<file path="config.mk">
export PLATFORM = asap7
export DESIGN_NAME = ahb_lite_master
export DESIGN_NICKNAME = d
export VERILOG_FILES = /design/src/rtl/ahb_lite_master_pkg.sv /design/src/rtl/ahb_lite_master.sv
export SDC_FILE = /design/constraint.sdc
export NUM_CORES = 1
export LEC_CHECK = 0
export BUFFER_PORTS_ARGS = -buffer_cell BUFx2_ASAP7_75t_R
export CAP_MARGIN = 20
export CORE_MARGIN = 2
export CORE_UTILIZATION = 35
export CORNER = BC
export CTS_CLUSTER_DIAMETER = 40
export CTS_CLUSTER_SIZE = 8
export DETAILED_ROUTE_END_ITERATION = 8
export PLACE_DENSITY_LB_ADDON = 0.25
export SETUP_SLACK_MARGIN = 2.0
export SLEW_MARGIN = 25
export SYNTH_ARGS = -nofsm -noshare
export SYNTH_HDL_FRONTEND = slang
export SYNTH_SLANG_ARGS = --single-unit
</file>
<file path="constraint.sdc">
# times in ps, capacitances in fF
create_clock -name HCLK -period 170 [get_ports HCLK]
set_input_delay 42.5 -clock HCLK [delete_from_list [all_inputs] [get_ports HCLK]]
set_output_delay 42.5 -clock HCLK [all_outputs]
set_load 0.5 [all_outputs]
</file>
<file path="src/rtl/ahb_lite_master_pkg.sv">
// ---------------------------------------------------------------------------
// ahb_lite_master_pkg
//   Shared AHB-Lite types and constants for the single-initiator master.
//   Contents:
//     hsize_e        - HSIZE encodings (BYTE / HALF_WORD / WORD)
//     htrans_e       - HTRANS encodings (IDLE / BUSY / NONSEQ / SEQ)
//     HBURST_SINGLE  - constant burst type driven on HBURST
//     HPROT_DEFAULT  - constant protection attributes driven on HPROT
//     align_low()    - clears the low address bits a given size cannot use
// ---------------------------------------------------------------------------
package ahb_lite_master_pkg;

  typedef enum logic [2:0] {
    BYTE      = 3'b000,
    HALF_WORD = 3'b001,
    WORD      = 3'b010
  } hsize_e;

  typedef enum logic [1:0] {
    IDLE   = 2'b00,
    BUSY   = 2'b01,
    NONSEQ = 2'b10,
    SEQ    = 2'b11
  } htrans_e;

  localparam logic [2:0] HBURST_SINGLE = 3'b000;
  localparam logic [3:0] HPROT_DEFAULT = 4'b0011;

  // Halfword transfers must be 2-byte aligned and word transfers 4-byte
  // aligned, so the offending low bits are simply dropped.
  function automatic logic [1:0] align_low(input logic [1:0] lo, input hsize_e size);
    logic [1:0] res;
    res = lo;
    case (size)
      HALF_WORD: res = {lo[1], 1'b0};
      WORD:      res = 2'b00;
      default:   res = lo;
    endcase
    return res;
  endfunction

endpackage

</file>
<file path="src/rtl/ahb_lite_master.sv">
// ---------------------------------------------------------------------------
// ahb_lite_master
//   Turns a valid/ready command interface into AHB-Lite SINGLE transfers.
//   Address phase of the next transfer overlaps the data phase of the
//   current one (register A = address phase, register D = data phase), so at
//   most two transfers are in flight. A two-cycle ERROR response cancels the
//   pending address phase to IDLE for one cycle and then reissues it.
//
//   Ports:
//     HCLK, HRESETn             bus clock, synchronous active-low reset
//     cmd_valid/cmd_ready       command handshake
//     cmd_write/addr/size/wdata command contents
//     rsp_valid/rdata/error     one-cycle completion pulse and its result
//     HADDR/HTRANS/HWRITE/HSIZE address-phase outputs
//     HBURST/HPROT              constant SINGLE / 4'b0011
//     HWDATA                    data-phase write data
//     HREADY/HRESP/HRDATA       slave response inputs
// ---------------------------------------------------------------------------
module ahb_lite_master
  import ahb_lite_master_pkg::*;
#(
  parameter int ADDR_W = 32,
  parameter int DATA_W = 32
) (
  input  logic              HCLK,
  input  logic              HRESETn,

  input  logic              cmd_valid,
  output logic              cmd_ready,
  input  logic              cmd_write,
  input  logic [ADDR_W-1:0] cmd_addr,
  input  hsize_e            cmd_size,
  input  logic [DATA_W-1:0] cmd_wdata,

  output logic              rsp_valid,
  output logic [DATA_W-1:0] rsp_rdata,
  output logic              rsp_error,

  output logic [ADDR_W-1:0] HADDR,
  output htrans_e           HTRANS,
  output logic              HWRITE,
  output hsize_e            HSIZE,
  output logic [2:0]        HBURST,
  output logic [3:0]        HPROT,
  output logic [DATA_W-1:0] HWDATA,
  input  logic              HREADY,
  input  logic              HRESP,
  input  logic [DATA_W-1:0] HRDATA
);

  // Address-phase register
  logic              a_valid;
  logic [ADDR_W-1:0] a_addr;
  logic              a_write;
  hsize_e            a_size;
  logic [DATA_W-1:0] a_wdata;

  // Data-phase register
  logic              d_valid;
  logic              d_write;
  logic [DATA_W-1:0] d_wdata;

  // Set during the second ERROR cycle to park the pending address phase.
  logic              hold;

  // HTRANS is the only bus output decoded combinationally: it must drop to
  // IDLE in the same cycle hold rises, without losing A.
  always_comb begin
    HTRANS    = IDLE;
    cmd_ready = 1'b0;
    if (a_valid && !hold) HTRANS = NONSEQ;
    cmd_ready = HRESETn && !hold && (!a_valid || HREADY);
  end

  assign HADDR  = a_addr;
  assign HWRITE = a_write;
  assign HSIZE  = a_size;
  assign HWDATA = d_wdata;
  assign HBURST = HBURST_SINGLE;
  assign HPROT  = HPROT_DEFAULT;

  // Pipeline advance, ERROR hold handling and response capture.
  always_ff @(posedge HCLK) begin
    if (!HRESETn) begin
      a_valid   <= 1'b0;
      a_addr    <= '0;
      a_write   <= 1'b0;
      a_size    <= BYTE;
      a_wdata   <= '0;
      d_valid   <= 1'b0;
      d_write   <= 1'b0;
      d_wdata   <= '0;
      hold      <= 1'b0;
      rsp_valid <= 1'b0;
      rsp_rdata <= '0;
      rsp_error <= 1'b0;
    end else begin
      rsp_valid <= 1'b0;
      if (d_valid && HREADY) begin
        rsp_valid <= 1'b1;
        rsp_error <= HRESP;
        rsp_rdata <= d_write ? '0 : HRDATA;
      end

      if (HREADY) begin
        if (hold) begin
          // Final ERROR cycle: D retires, A stays and is reissued next cycle.
          hold    <= 1'b0;
          d_valid <= 1'b0;
        end else begin
          d_valid <= a_valid;
          d_write <= a_write;
          d_wdata <= a_wdata;
          if (cmd_valid && cmd_ready) begin
            a_valid <= 1'b1;
            a_addr  <= {cmd_addr[ADDR_W-1:2], align_low(cmd_addr[1:0], cmd_size)};
            a_write <= cmd_write;
            a_size  <= cmd_size;
            a_wdata <= cmd_wdata;
          end else begin
            a_valid <= 1'b0;
          end
        end
      end else if (d_valid && HRESP) begin
        hold <= 1'b1;
      end
    end
  end

endmodule

</file>
<file path="asap7_excerpts/config.mk">
# From asap7/config.mk (excerpt)
# A value set with ?= is a default, which the design's own settings replace.
export DONT_USE_CELLS          = *x1p*_ASAP7* *xp*_ASAP7*
export DONT_USE_CELLS          += SDF* ICG*
export IO_PLACER_H             ?= M4
export IO_PLACER_V             ?= M5
export PLACE_DENSITY ?= 0.60
export MIN_ROUTING_LAYER       ?= M2
export MIN_CLK_ROUTING_LAYER   ?= M4
export MAX_ROUTING_LAYER       ?= M7
</file>
<file path="asap7_excerpts/tech.lef">
# From asap7/lef/asap7_tech_1x_201209.lef (excerpt)
LAYER M1
  TYPE ROUTING ;
  DIRECTION VERTICAL ;
  PITCH 0.036 ;
  WIDTH 0.018 ;
END M1
LAYER M2
  TYPE ROUTING ;
  DIRECTION HORIZONTAL ;
  WIDTH 0.018 ;
  PITCH 0.045 0.036 ;
END M2
LAYER M3
  TYPE ROUTING ;
  DIRECTION VERTICAL ;
  PITCH 0.036 ;
  WIDTH 0.018 ;
END M3
LAYER M4
  TYPE ROUTING ;
  DIRECTION HORIZONTAL ;
  PITCH 0.048 ;
  WIDTH 0.024 ;
END M4
LAYER M5
  TYPE ROUTING ;
  DIRECTION VERTICAL ;
  PITCH 0.048 ;
  WIDTH 0.024 ;
END M5
LAYER M6
  TYPE ROUTING ;
  DIRECTION HORIZONTAL ;
  PITCH 0.064 ;
  WIDTH 0.032 ;
END M6
LAYER M7
  TYPE ROUTING ;
  DIRECTION VERTICAL ;
  PITCH 0.064 ;
  WIDTH 0.032 ;
  TYPE ROUTING ;
  DIRECTION VERTICAL ;
END M7
# From asap7/lef/asap7sc7p5t_28_R_1x_220121a.lef (excerpt)
SITE asap7sc7p5t
  CLASS CORE ;
  SIZE 0.054 BY 0.270 ;
END asap7sc7p5t
</file>
<file path="asap7_excerpts/setRC.tcl">
# From asap7/setRC.tcl (excerpt)
# Resistance in kohm and capacitance in fF, per um of wire. Final timing uses extracted values instead.
set_layer_rc -layer M2 -resistance 4.62311E-02 -capacitance 1.84542E-01
set_layer_rc -layer M3 -resistance 3.63251E-02 -capacitance 1.53955E-01
set_layer_rc -layer M4 -resistance 2.03083E-02 -capacitance 1.89434E-01
set_layer_rc -layer M5 -resistance 1.93005E-02 -capacitance 1.71593E-01
set_layer_rc -layer M6 -resistance 1.18619E-02 -capacitance 1.76146E-01
set_layer_rc -layer M7 -resistance 1.25311E-02 -capacitance 1.47030E-01
set_wire_rc -signal -resistance 3.23151E-02 -capacitance 1.73323E-01
set_wire_rc -clock -resistance 5.13971E-02 -capacitance 1.44549E-01
</file>
<file path="asap7_excerpts/cells.lib">
/* Parts of the Liberty data used for synthesis and timing (excerpt, values as in the source). It
   holds, for a selection of cell families, the type with the most total area after synthesis of the
   first run. It also covers part of the worst setup path after layout of the first run. Delay
   tables are given for some arcs of that path. Of an arc's conditions, only those that set its
   delay on the path are kept. Units and nominal conditions, the same in each file, are given once.
   Other cells, attributes and tables are omitted. */
/* asap7/lib/NLDM/asap7sc7p5t_AO_RVT_FF_nldm_211120.lib.gz */
library (asap7sc7p5t_AO_RVT_FF_nldm_211120) {
  delay_model : table_lookup;
  capacitive_load_unit (1,ff);
  leakage_power_unit : "1pW";
  time_unit : "1ps";
  voltage_unit : "1V";
  input_threshold_pct_fall : 50;
  input_threshold_pct_rise : 50;
  nom_temperature : 0;
  nom_voltage : 0.77;
  output_threshold_pct_fall : 50;
  output_threshold_pct_rise : 50;
  slew_lower_threshold_pct_fall : 10;
  slew_lower_threshold_pct_rise : 10;
  slew_upper_threshold_pct_fall : 90;
  slew_upper_threshold_pct_rise : 90;
  operating_conditions (PVT_0P77V_0C) {
    process : 1;
    temperature : 0;
    voltage : 0.77;
  }
  cell (AO32x1_ASAP7_75t_R) {
    area : 0.11664;
    leakage_power () {
      value : 81.0493;
    }
    pin (Y) {
      direction : output;
      function : "(A1 * A2 * A3) + (B1 * B2)";
      max_capacitance : 46.08;
    }
    pin (A1) {
      direction : input;
      capacitance : 0.555933;
      rise_capacitance : 0.551033;
      fall_capacitance : 0.555933;
    }
    pin (A2) {
      direction : input;
      capacitance : 0.469737;
      rise_capacitance : 0.469737;
      fall_capacitance : 0.466388;
    }
    pin (A3) {
      direction : input;
      capacitance : 0.517448;
      rise_capacitance : 0.517448;
      fall_capacitance : 0.513832;
    }
    pin (B1) {
      direction : input;
      capacitance : 0.485909;
      rise_capacitance : 0.485159;
      fall_capacitance : 0.485909;
    }
    pin (B2) {
      direction : input;
      capacitance : 0.443089;
      rise_capacitance : 0.443089;
      fall_capacitance : 0.437955;
    }
  }
}
/* asap7/lib/NLDM/asap7sc7p5t_INVBUF_RVT_FF_nldm_220122.lib.gz */
library (asap7sc7p5t_INVBUF_RVT_FF_nldm_211120) {
  lu_table_template (delay_template_7x7_x1) {
    variable_1 : input_net_transition;
    variable_2 : total_output_net_capacitance;
  }
  cell (BUFx3_ASAP7_75t_R) {
    area : 0.08748;
    pin (Y) {
      direction : output;
      function : "A";
      max_capacitance : 92.16;
      timing () {
        related_pin : "A";
        timing_sense : positive_unate;
        timing_type : combinational;
        cell_fall (delay_template_7x7_x1) {
          index_1 ("5, 10, 20, 40, 80, 160, 320");
          index_2 ("1.44, 2.88, 5.76, 11.52, 23.04, 46.08, 92.16");
          values ( \
            "12.1753, 13.7857, 16.5021, 21.2998, 30.376, 48.2728, 83.9723", \
            "13.7892, 15.4008, 18.1104, 22.91, 31.9999, 49.9048, 85.5989", \
            "16.8735, 18.4813, 21.196, 26.0084, 35.091, 52.977, 88.6855", \
            "21.4569, 23.1935, 26.0286, 30.9357, 40.0614, 57.9568, 93.6266", \
            "27.9178, 29.7985, 32.795, 37.8172, 47.0131, 64.9496, 100.498", \
            "36.7644, 38.8452, 42.1467, 47.4446, 56.6964, 74.5096, 110.114", \
            "49.6091, 51.953, 55.6697, 61.3955, 71.0156, 88.8578, 124.479" \
          );
        }
      }
    }
    pin (A) {
      direction : input;
      capacitance : 0.693513;
      rise_capacitance : 0.693366;
      fall_capacitance : 0.693513;
    }
  }
  cell (INVx1_ASAP7_75t_R) {
    area : 0.04374;
    leakage_power () {
      value : 32.6162;
    }
    pin (Y) {
      direction : output;
      function : "!A";
      max_capacitance : 46.08;
    }
    pin (A) {
      direction : input;
      capacitance : 0.683716;
      rise_capacitance : 0.683678;
      fall_capacitance : 0.683716;
    }
  }
}
/* asap7/lib/NLDM/asap7sc7p5t_OA_RVT_FF_nldm_211120.lib.gz */
library (asap7sc7p5t_OA_RVT_FF_nldm_211120) {
  lu_table_template (delay_template_7x7_x1) {
    variable_1 : input_net_transition;
    variable_2 : total_output_net_capacitance;
  }
  cell (OA211x2_ASAP7_75t_R) {
    area : 0.11664;
    leakage_power () {
      value : 109.87;
    }
    pin (Y) {
      direction : output;
      function : "(A1 * B * C) + (A2 * B * C)";
      max_capacitance : 92.16;
      timing () {
        related_pin : "B";
        timing_sense : positive_unate;
        timing_type : combinational;
        when : "(A1 * A2 * C)";
        cell_fall (delay_template_7x7_x1) {
          index_1 ("5, 10, 20, 40, 80, 160, 320");
          index_2 ("1.44, 2.88, 5.76, 11.52, 23.04, 46.08, 92.16");
          values ( \
            "25.5709, 28.4498, 33.0229, 40.6906, 54.6497, 81.6411, 135.344", \
            "27.1545, 30.0301, 34.6137, 42.2793, 56.2518, 83.2508, 136.919", \
            "30.2822, 33.1619, 37.7473, 45.4664, 59.4371, 86.4662, 140.152", \
            "37.2423, 40.0897, 44.6696, 52.339, 66.1468, 93.1346, 146.809", \
            "48.6831, 51.7503, 56.5542, 64.3494, 78.3568, 105.297, 158.872", \
            "65.2794, 68.6959, 73.9071, 82.1731, 96.3258, 123.216, 176.919", \
            "90.0987, 93.9446, 99.7867, 108.586, 123.282, 150.49, 204.032" \
          );
        }
      }
    }
    pin (A1) {
      direction : input;
      capacitance : 0.541166;
      rise_capacitance : 0.536639;
      fall_capacitance : 0.541166;
    }
    pin (A2) {
      direction : input;
      capacitance : 0.570419;
      rise_capacitance : 0.570067;
      fall_capacitance : 0.570419;
    }
    pin (B) {
      direction : input;
      capacitance : 0.437017;
      rise_capacitance : 0.437017;
      fall_capacitance : 0.430291;
    }
    pin (C) {
      direction : input;
      capacitance : 0.447261;
      rise_capacitance : 0.447261;
      fall_capacitance : 0.439142;
    }
  }
}
/* asap7/lib/NLDM/asap7sc7p5t_SIMPLE_RVT_FF_nldm_211120.lib.gz */
library (asap7sc7p5t_SIMPLE_RVT_FF_nldm_250407) {
  cell (OR2x2_ASAP7_75t_R) {
    area : 0.08748;
    cell_leakage_power : 106.799;
    leakage_power () {
      value : 106.799;
    }
    pin (Y) {
      direction : output;
      function : "(A) + (B)";
      max_capacitance : 92.16;
    }
    pin (A) {
      direction : input;
      capacitance : 0.574119;
      rise_capacitance : 0.561511;
      fall_capacitance : 0.574119;
    }
    pin (B) {
      direction : input;
      capacitance : 0.572042;
      rise_capacitance : 0.572042;
      fall_capacitance : 0.571471;
    }
  }
}
/* asap7/lib/NLDM/asap7sc7p5t_SEQ_RVT_FF_nldm_220123.lib */
library (asap7sc7p5t_SEQ_RVT_FF_nldm_220123) {
  cell (DFFHQNx1_ASAP7_75t_R) {
    area : 0.2916;
    leakage_power () {
      value : 150.698;
    }
    pin (QN) {
      direction : output;
      function : "IQN";
      max_capacitance : 46.08;
    }
    pin (CLK) {
      direction : input;
      capacitance : 0.52201;
      rise_capacitance : 0.517449;
      fall_capacitance : 0.52201;
    }
    pin (D) {
      direction : input;
      capacitance : 0.62135;
      rise_capacitance : 0.62135;
      fall_capacitance : 0.619256;
    }
    ff (IQN,IQNN) {
      clocked_on : "CLK";
      next_state : "!D";
    }
  }
}
</file>
The excerpt's cells in the synthesized netlist of the first run
- cells by type (cell type ; count ; area of all instances (µm²)):
    DFFHQNx1 ; 138 ; 40.241
    OA211x2 ; 103 ; 12.014
    INVx1 ; 141 ; 6.167
    OR2x2 ; 66 ; 5.774
    AO32x1 ; 32 ; 3.732
    BUFx3 ; 1 ; 0.087
    other types (15) ; 101 ; 9.142
    total ; 582 ; 77.157

Slew, load and delay along the final worst setup path of the first run
Loads are pin plus wire capacitance. Wire resistance can move a delay away from a plain table lookup.
- path type: reg-to-output
- launch clock arrival: 60.2 ps
- arc by arc (cell type ; arc ; edges ; input wire delay (ps) ; input slew (ps) ; fanout ; load (fF) ; cell delay (ps)):
    DFFHQNx1 ; CLK->QN ; rise->fall ; 0.0 ; 11.4 ; 2 ; 1.58 ; 38.2
    BUFx3 ; A->Y ; fall->fall ; 0.1 ; 18.2 ; 4 ; 2.50 ; 17.4
    OA211x2 ; B->Y ; fall->fall ; 0.1 ; 7.9 ; 1 ; 0.81 ; 25.2
    BUFx3 ; A->Y ; fall->fall ; 0.1 ; 9.5 ; 1 ; 1.32 ; 13.4
- arrival time: 155.0 ps
- data required time: 127.5 ps
- path slack: -27.5 ps

==> results of run 1 <==
metal layers:
layer  vias to the layer above  GRT usage (%)  part of all wire, %
M2                        3165           13.4                   37
M6                           0              0                    0
M5                           0           3.35                  7.2
M4                         134           4.42                   13
M1                        2552              -                    -
M3                         409           11.9                   44
M7                           -              0                    0
worst reg2reg max path, stage delays in order, from the launching register on:
cell,delay [ps]
DFFHQNx1,39
BUFx3,17
AND4x2,32
BUFx12f,18
OR2x2,28
OA211x2,19
registers in the layout, indices dropped and copies added, names as in the netlist:
| signal | count |
|---|---|
| hold | 1 |
| HWDATA | 32 |
| d_write | 1 |
| HADDR | 32 |
| HSIZE | 3 |
| a_valid | 1 |
| rsp_error | 1 |
| a_wdata | 32 |
| d_valid | 1 |
| HWRITE | 1 |
| rsp_rdata | 32 |
| rsp_valid | 1 |
cell type report:
| type | instances | area [um^2] | share of cell area [%] |
|---|---|---|---|
| tie | 8 | 0.350 | 0.316 |
| timing repair buffer | 365 | 29.5 | 26.6 |
| tap | 108 | 3.15 | 2.84 |
| clock buffer | 24 | 4.37 | 3.95 |
| multi-input combinational | 251 | 26.3 | 23.7 |
| sequential | 138 | 40.2 | 36.3 |
| clock inverter | 8 | 0.700 | 0.632 |
| inverter | 141 | 6.20 | 5.60 |
timing repair:
| item | CTS | global route |
|---|---|---|
| endpoints found under the setup margin | 29 | 98 |
| setup buffers | 26 | 13 |
| endpoints found under the hold margin | 80 | 16 |
| pin swaps | 1 | 0 |
| hold buffers | 80 | 16 |
| resized for setup | 9 | 86 |
stage by stage:
step | utilization, % | instances | total power [mW] | setup slack, ps
after floorplan | - | 588 | 1.59 | 8.18
after global placement | 43.6 | 876 | 1.71 | -5.40
after detailed placement | 43.6 | 876 | 1.71 | -6.19
after CTS | 49.8 | 1014 | 3.00 | -30.3
after global routing | 51.5 | 1043 | 3.10 | -37.2
final | 51.5 | 1043 | 3.01 | -27.5
kinds of logic (layout without fill, tap and decap cells):
kind of cell              count (synthesis)  in the layout  share of synthesized area, %
buffers and inverters                   191            538                          13.8
AOI/OAI and AO/OA                       142            142                          21.5
DFF                                     138            138                          52.2
and+or+nand+nor                         108            108                          12.3
other                                     2              8                         0.113
xor gates and xnor gates                  1              1                         0.208
synth_stat cells, types with 2 or more instances:
library cell	number	area (um^2)
AND2x2	3	0.262
AND3x1	2	0.175
AO21x1	3	0.262
AO32x1	32	3.73
BUFx2	38	2.77
BUFx6f	11	1.60
DFFHQNx1	138	40.2
INVx1	141	6.17
NAND2x1	35	3.06
OA211x2	103	12.0
OR2x2	66	5.77
report_power, final:
group / switching, mW / total, mW / internal [mW] / leakage (nW)
clock: 0.511 / 1.24 / 0.725 / 4.58
sequential: 0.0227 / 1.33 / 1.30 / 22.5
combinational: 0.165 / 0.448 / 0.283 / 48.3
placed cells by master (no fill, tap or decap), drive strengths merged:
cell	netlist	layout
TIELO	1	6
AO22	1	1
AND3	2	2
OR2	66	66
DFFHQN	138	138
NAND2	35	35
OR3	1	1
AO32	32	32
TIEHI	1	2
AND4	1	1
INV	141	149
XNOR2	1	1
OA21	1	1
AO21	4	4
OA31	1	1
OA211	103	103
AND2	3	3
BUF	50	389
path summary, 6_finish.rpt:
path / end / start / slack, ps / cells past startpoint
min: HSIZE[2]$_SDFFE_PN0P_ / cmd_size[2] / 6 / 2
max reg2reg: a_wdata[14]$_SDFFE_PN0P_ / hold$_SDFFE_PP0P_ / 8 / 5
min reg2reg: rsp_rdata[4]$_SDFFE_PN0P_ / rsp_rdata[4]$_SDFFE_PN0P_ / 44 / 2
max: cmd_ready / hold$_SDFFE_PP0P_ / -28 / 3
==> flow_summary.yaml, run 1 <==
sta:
  tightest_slew_ps: 67.2
  fin_ws_ps: -27.5
  tns_ps: -43.3
  hold_viol_final: 0
  skew_ps: 4.04
  rsz0062_at_grt: "true"
  relSlewSlack_pct: 79.0
  min_period_ps: 198
  setup_violations: 2
  fmax_mhz: 5060
  holdWs_ps: 5.67
  fin_crit_sh_pct: 116
  maxSlewViolCount: 0
clock_tree:
  clkTransAtPathRegs_ps: 11
  cts_buffers: 17
  ctsRootBufferMaster: "BUFx4"
  cts_tree: "done"
  clk_latency_ps: 62
  cts-htree-levels: 4
  cts.path.max_buffers: 2
  clkSinkCount: 138
grt:
  grt_overflow: 0
  grt_pass1_wl_um: 3090
  track_usage_pct: 6.68
  grt_max_degree: 38
  first_global_vias: 5991
logic_synthesis:
  avgSynthCellArea_um2: 0.133
  syn_inst: 582
  ys_seq_area_share_pct: 52.2
  ys_ff_latch: 138
  synth_area_um2: 77.2
  async_flop_share_pct: 0
  synthFlopType: "DFFHQNx1"
  synth_warnings: 1
  synth_cell_types: 21
detailed_routing:
  drc: 0
  drtPass1Iterations: 3
  ant_nets: 0
  wl_per_cell_um: 1.93
  wl_m2_um: 736
  via_count: 6260
  dr_wl_m3_um: 878
  wl_um: 2020
  via_per_inst: 6.00
  drtIter0Drc: 134
  wl_m4_um: 255
worst_setup_path:
  crit_fanout: 4
  worstPathRequired_ps: 128
  cp_cell_sequence: "BUFx3, OA211x2, BUFx3"
  crit_arrival_ps: 155
  critical-path-max-stage-delay_ps: 38
  worstSetupEndpointType: "output pin"
  crit_family: "flip-flops"
  crit_slowest_cell: "DFFHQNx1"
  crit_type: "flip-flop to output pin"
  start_kind: "flip-flop"
  crit_top_cell: "BUFx3"
  cp_num_buf_inv: 2
finish:
  num_antenna_cells: 0
  post-route-cell-area_um2: 111
  syn2layout_area_growth_pct: 43.5
  fin_nets: 1027
  layout-drive-gt1-share_pct: 61.7
  fill_cells: 1083
die:
  start_util_pct: 35.9
  fp.dieW_um: 18.8
  placementRows: 54
  core_um2: 215
  die_h_um: 18.8
  die_area_um2: 355
  num_io_pins: 217
placed_design:
  place_area_um2: 93.7
  port_buffers: 208
  gp_congestion: 0.568
  place_hpwl_um: 1500
power:
  power.density_nw_per_um2: 27200
  ir_drop_v: 0.00857
  power_leakage_nw: 75.4
flow_run:
  cap_violations: 0
run_status:
  violations: "setup timing"
  outcome: "finished, violations left"
hold_path:
  hold_class: "input pin to flip-flop"
(Power assumes the default switching activity.)
==> inputs of run 2 (changes only) <==
--- a/config.mk
+++ b/config.mk
@@ -13,7 +13,7 @@
 export CTS_CLUSTER_DIAMETER = 40
 export CTS_CLUSTER_SIZE = 8
 export DETAILED_ROUTE_END_ITERATION = 8
-export PLACE_DENSITY_LB_ADDON = 0.25
+export PLACE_DENSITY_LB_ADDON = 0.15
 export SETUP_SLACK_MARGIN = 2.0
 export SLEW_MARGIN = 25
 export SYNTH_ARGS = -nofsm -noshare
==> run 2 against run 1 <==
Worst setup slack got worse by 4.0 ps; cell count hardly changed; utilization rose by 0.17 points; cell area increased by 0.33%; sequential power about the same; the run still ends with setup timing unresolved; global-route usage is 0.061 points lower; first-iteration DRC count rose by 2.2%; total power increased by 4.6%; combinational power shrank 1%; register-to-register slack worse by 13 ps; critical path depth unchanged; largest power group is now clock; wire length increased by 1.7%.
==> flow_summary.yaml, run 2 (same netlist as run 1, synthesis figures left out) <==
finish:
  syn2layout_area_growth_pct: 44.0
  fin_nets: 1026
  fin_util_pct: 51.7
  final_common_cell: "BUFx2"
  layout-drive-gt1-share_pct: 61.7
  layout_common_cells: "232 x BUFx2, 140 x INVx1, 137 x DFFHQNx1"
  num_antenna_cells: 0
clock_tree:
  cts.path.max_buffers: 2
  cts-htree-levels: 4
  ctsRootBufferMaster: "BUFx4"
  clk_latency_ps: 61
  cts_buffers: 17
  clkTransAtPathRegs_ps: 12
  cts_tree: "done"
  clkSinkCount: 138
sta:
  fmax_mhz: 4960
  relSlewSlack_pct: 66.3
  rsz0062_at_grt: "true"
  min_period_ps: 202
  hold_viol_final: 0
  maxSlewViolCount: 0
  tightest_slew_ps: 108
  fin_crit_sh_pct: 119
  fin_ws_ps: -31.5
  skew_ps: 3.24
  setup_violations: 33
worst_setup_path:
  r2r_cells: 6
  crit_arrival_ps: 159
  crit_top_cell: "BUFx3"
  crit_fanout: 3
  crit_slowest_cell: "DFFHQNx2"
  rrSetupSlack_ps: -5
  cp_cell_sequence: "BUFx3, OA211x2, BUFx3"
  critical-path-max-stage-delay_ps: 43
  crit_type: "flip-flop to output pin"
  cp-endpoint: "cmd_ready"
  regToRegStartpoint: "hold$_SDFFE_PP0P_"
  worstPathRequired_ps: 128
  start_kind: "flip-flop"
  cp-startpoint: "hold$_SDFFE_PP0P_"
  worstSetupEndpointType: "output pin"
  reg2reg_to: "a_wdata[30]$_SDFFE_PN0P_"
detailed_routing:
  via_count: 6207
  drtIter0Drc: 137
  drc: 0
  dr_wl_m3_um: 908
  wl_m2_um: 781
  drtPass1Iterations: 4
  wl_m4_um: 232
  via_per_inst: 5.96
  wl_um: 2050
  ant_nets: 0
  wl_per_cell_um: 1.97
run_status:
  outcome: "finished, violations left"
  violations: "setup timing"
placed_design:
  gp_congestion: 0.526
  pre_cts_slack_ps: -5.43
  port_buffers: 208
  place_hpwl_um: 1460
die:
  core_um2: 215
  die_h_um: 18.8
  die_area_um2: 355
  start_util_pct: 35.9
  fp.dieW_um: 18.8
  num_io_pins: 217
  placementRows: 54
grt:
  grt_pass1_wl_um: 3070
  use_m3_pct: 12.0
  grt_max_degree: 56
  grt.busiest_layer: "M2"
  grt_use_m4_pct: 4.27
  track_usage_pct: 6.62
  first_global_vias: 5934
  m2_usage_pct: 13.5
  grt_overflow: 0
hold_path:
  hold_class: "input pin to flip-flop"
power:
  power_leakage_nw: 75.4
  ir_drop_v: 0.0104
  power.density_nw_per_um2: 28300
flow_run:
  cap_violations: 0
-- run 2: cell count changes in the layout (fill, tap and decap cells not counted), sizes merged --
cell | before | now
CKINVDC | 0 | 1
BUF | 389 | 387
-- run 2: how the worst min path moves through the flow --
| stage | start | end | cells after the start |
|---|---|---|---|
| after floorplan | rsp_rdata[11]$_SDFFE_PN0P_ | rsp_rdata[11]$_SDFFE_PN0P_ | 2 |
| after global placement | rsp_rdata[22]$_SDFFE_PN0P_ | rsp_rdata[22]$_SDFFE_PN0P_ | 2 |
| after detailed placement | rsp_rdata[6]$_SDFFE_PN0P_ | rsp_rdata[6]$_SDFFE_PN0P_ | 2 |
| after CTS | cmd_wdata[2] | a_wdata[2]$_SDFFE_PN0P_ | 2 |
| after global routing | cmd_size[2] | HSIZE[2]$_SDFFE_PN0P_ | 2 |
| final | cmd_size[2] | HSIZE[2]$_SDFFE_PN0P_ | 2 |
-- run 2: final cells by class --
type                       count  area (um^2)
clock buffer                  23         4.86
tap                          108         3.15
tie                            8        0.350
sequential                   138         40.3
inverter                     141         6.18
timing repair buffer         364         29.0
clock inverter                 9         1.06
multi-input combinational    251         26.3
fill                        1140          104
-- run 2: routing by layer --
metal | up-vias | part of all wire [%]
M1 | 2550 | -
M2 | 3150 | 38
M3 | 389 | 44
M4 | 118 | 11
M5 | 0 | 6.2
M6 | 0 | 0
M7 | - | 0
-- run 2: where the power goes --
part / switching [mW] / internal (mW)
registers: 0.0221 / 1.30
logic: 0.164 / 0.278
clock network: 0.541 / 0.840
total: 0.727 / 2.42
-- run 2: worst max-delay path: cells and delay by family (launching register included) --
| family | cells | cell delay (ps) |
|---|---|---|
| flip-flops | 1 | 43 |
| buffers and inverters | 2 | 30 |
| AO/OA/AOI/OAI | 1 | 25 |
-- run 2: metrics by stage --
step / cells / area (um^2) / power [mW] / hold slack [ps] / TNS, ps
6_report: 1042 / 111 / 3.15 / 4.17 / -88.1
5_1_grt: 1042 / 111 / 3.23 / 1.34 / -357
4_1_cts: 1006 / 107 / 3.14 / 0.0352 / -57.0
3_5_place_dp: 871 / 93.3 / 1.71 / 43.3 / -242
3_3_place_gp: 871 / 93.3 / 1.71 / 42.9 / -165
2_1_floorplan: 588 / 77.4 / 1.59 / 42.7 / 0
-- run 2: repair_timing --
| item | in CTS | in global routing |
|---|---|---|
| resized for setup | 9 | 69 |
| endpoints found under the setup margin | 22 | 122 |
| hold buffers | 84 | 12 |
| hold endpoints to repair | 84 | 12 |
| pin swaps | 1 | 0 |
| gates cloned | 0 | 4 |
| setup buffers | 19 | 20 |
==> inputs of run 3 (changes only) <==
--- a/config.mk
+++ b/config.mk
@@ -8,7 +8,7 @@
 export BUFFER_PORTS_ARGS = -buffer_cell BUFx2_ASAP7_75t_R
 export CAP_MARGIN = 20
 export CORE_MARGIN = 2
-export CORE_UTILIZATION = 35
+export CORE_UTILIZATION = 51
 export CORNER = BC
 export CTS_CLUSTER_DIAMETER = 40
 export CTS_CLUSTER_SIZE = 8
==> constraint.sdc (replaced) <==
# times in ps, capacitances in fF
create_clock -name HCLK -period 170 [get_ports HCLK]
set_input_delay 42.5 -clock HCLK [delete_from_list [all_inputs] [get_ports HCLK]]
set_output_delay 42.5 -clock HCLK [all_outputs]
set_load 5 [all_outputs]
==> run 3 against run 2 <==
The flow still finishes with violations (setup timing); combinational power is 20% higher; via count is 2.5% higher; sequential power hardly changed; critical path type unchanged; cell count is 2.3% lower; critical endpoint unchanged; first-iteration DRC count is 42% higher; wire length is 1.6% lower; largest power group is now registers; flip-flop and latch count stayed put; global-route usage is 2.1 points higher; worst setup slack hardly changed.
==> flow_summary.yaml, run 3 (same netlist as run 1, synthesis figures left out) <==
run_status:
  outcome: "finished, violations left"
  violations: "setup timing"
sta:
  relSlewSlack_pct: 81.8
  min_period_ps: 201
  fmax_mhz: 4960
  tightest_slew_ps: 58.1
  skew_ps: 2.65
  hold_viol_final: 0
  holdWs_ps: 2.79
  fin_crit_sh_pct: 119
  setup_violations: 30
  rsz0062_at_grt: "true"
  fin_ws_ps: -31.5
  maxSlewViolCount: 0
grt:
  grt_overflow: 0
  grt_max_degree: 44
  grt.busiest_layer: "M3"
  use_m3_pct: 16.4
  grt_pass1_wl_um: 2980
  track_usage_pct: 8.73
  m2_usage_pct: 16.2
  first_global_vias: 5904
  grt_use_m4_pct: 5.56
detailed_routing:
  via_count: 6360
  ant_nets: 0
  wl_per_cell_um: 1.98
  drtIter0Drc: 194
  via_per_inst: 6.25
  drc: 0
  wl_um: 2020
  drtPass1Iterations: 4
finish:
  syn2layout_area_growth_pct: 43.4
  layout-drive-gt1-share_pct: 61.5
  area.sequential_um2: 40.2
  fill_cells: 698
  final_common_cell: "BUFx2"
  multi_input_area_um2: 26.3
  layout_common_cells: "192 x BUFx2, 159 x BUFx3, 140 x INVx1"
  finalNonFillerCells: 1018
  fin_nets: 1023
  num_antenna_cells: 0
clock_tree:
  cts-htree-levels: 4
  ctsRootBufferMaster: "BUFx4"
  cts_buffers: 17
  clk_latency_ps: 61
  cts_tree: "done"
  clkTransAtPathRegs_ps: 11
  clkSinkCount: 138
  cts.path.max_buffers: 2
die:
  placementRows: 44
  start_util_pct: 53.2
  core_um2: 145
  fp.dieW_um: 16.3
  die_h_um: 16.3
  die_area_um2: 266
  num_io_pins: 217
worst_setup_path:
  crit_arrival_ps: 159
  crit_fanout: 4
  crit_type: "flip-flop to output pin"
  start_kind: "flip-flop"
  worstSetupEndpointType: "output pin"
  worstPathRequired_ps: 128
power:
  power_leakage_nw: 76.8
  power.density_nw_per_um2: 28500
  ir_drop_v: 0.0112
placed_design:
  place_hpwl_um: 1410
  pre_cts_slack_ps: 0.365
  place_inst: 856
  port_buffers: 208
  gp_congestion: 0.576
flow_run:
  cap_violations: 0
hold_path:
  hold_class: "input pin to flip-flop"
-- run 3: cell types whose count changed in the layout (fill, tap and decap cells not counted), moves of 2 or more --
cell / change
BUFx2: -40
INVx3: -2
BUFx3: +36
INVx6: -3
BUFx4f: +3
-- run 3: final timing paths --
kind | slack [ps] | from | depth (start not counted) | end
max reg2reg | -4 | hold$_SDFFE_PP0P_ | 6 | HADDR[3]$_SDFFE_PN0P_
max | -31 | hold$_SDFFE_PP0P_ | 3 | cmd_ready
min | 3 | cmd_wdata[4] | 2 | a_wdata[4]$_SDFFE_PN0P_
min reg2reg | 44 | rsp_rdata[11]$_SDFFE_PN0P_ | 2 | rsp_rdata[11]$_SDFFE_PN0P_
-- run 3: critical path: stages, from the launching register on --
cell and delay (ps):
DFFHQNx1 38, BUFx3 18, OA211x2 27, BUFx6f 15
-- run 3: stage by stage --
stage / setup TNS [ps] / power (mW) / area (um^2) / util, %
final: -109 / 3.15 / 111 / 76.3
after global routing: -442 / 3.23 / 111 / 76.3
after CTS: -54.1 / 3.13 / 106 / 73.0
after detailed placement: 0 / 1.79 / 93.2 / 64.3
after global placement: 0 / 1.78 / 93.2 / 64.3
after floorplan: 0 / 1.67 / 77.4 / -
-- run 3: per-layer routing --
layer	part of all wire, %	up-vias	wire length [um]
M4	13	136	263
M1	-	2543	-
M3	46	456	926
M2	33	3225	661
M5	8.3	0	167
M6	0	0	0
M7	0	-	0
-- run 3: timing repair --
item / 4_1_cts / 5_1_grt
setup buffers: 34 / 11
hold buffers: 36 / 49
endpoints found under the hold margin: 36 / 49
resized for setup: 108 / 5
pin swaps: 1 / 1
setup endpoints to repair: 103 / 112
gates cloned: 0 / 1
-- run 3: cell type report --
class / instances / share of cell area, %
clock buffers: 28 / 4.61
clock inverters: 3 / 0.224
inverters: 141 / 5.59
multi-input cells: 251 / 23.8
flip-flops and latches: 138 / 36.4
well taps: 88 / 2.32
tie cells: 8 / 0.316
repair buffers: 361 / 26.8
-- run 3: report_power, final --
part | internal, mW | leakage [nW] | total (mW) | switching (mW)
Clock | 0.825 | 4.92 | 1.30 | 0.472
Combinational | 0.287 | 49.3 | 0.531 | 0.243
Sequential | 1.30 | 22.5 | 1.33 | 0.0225
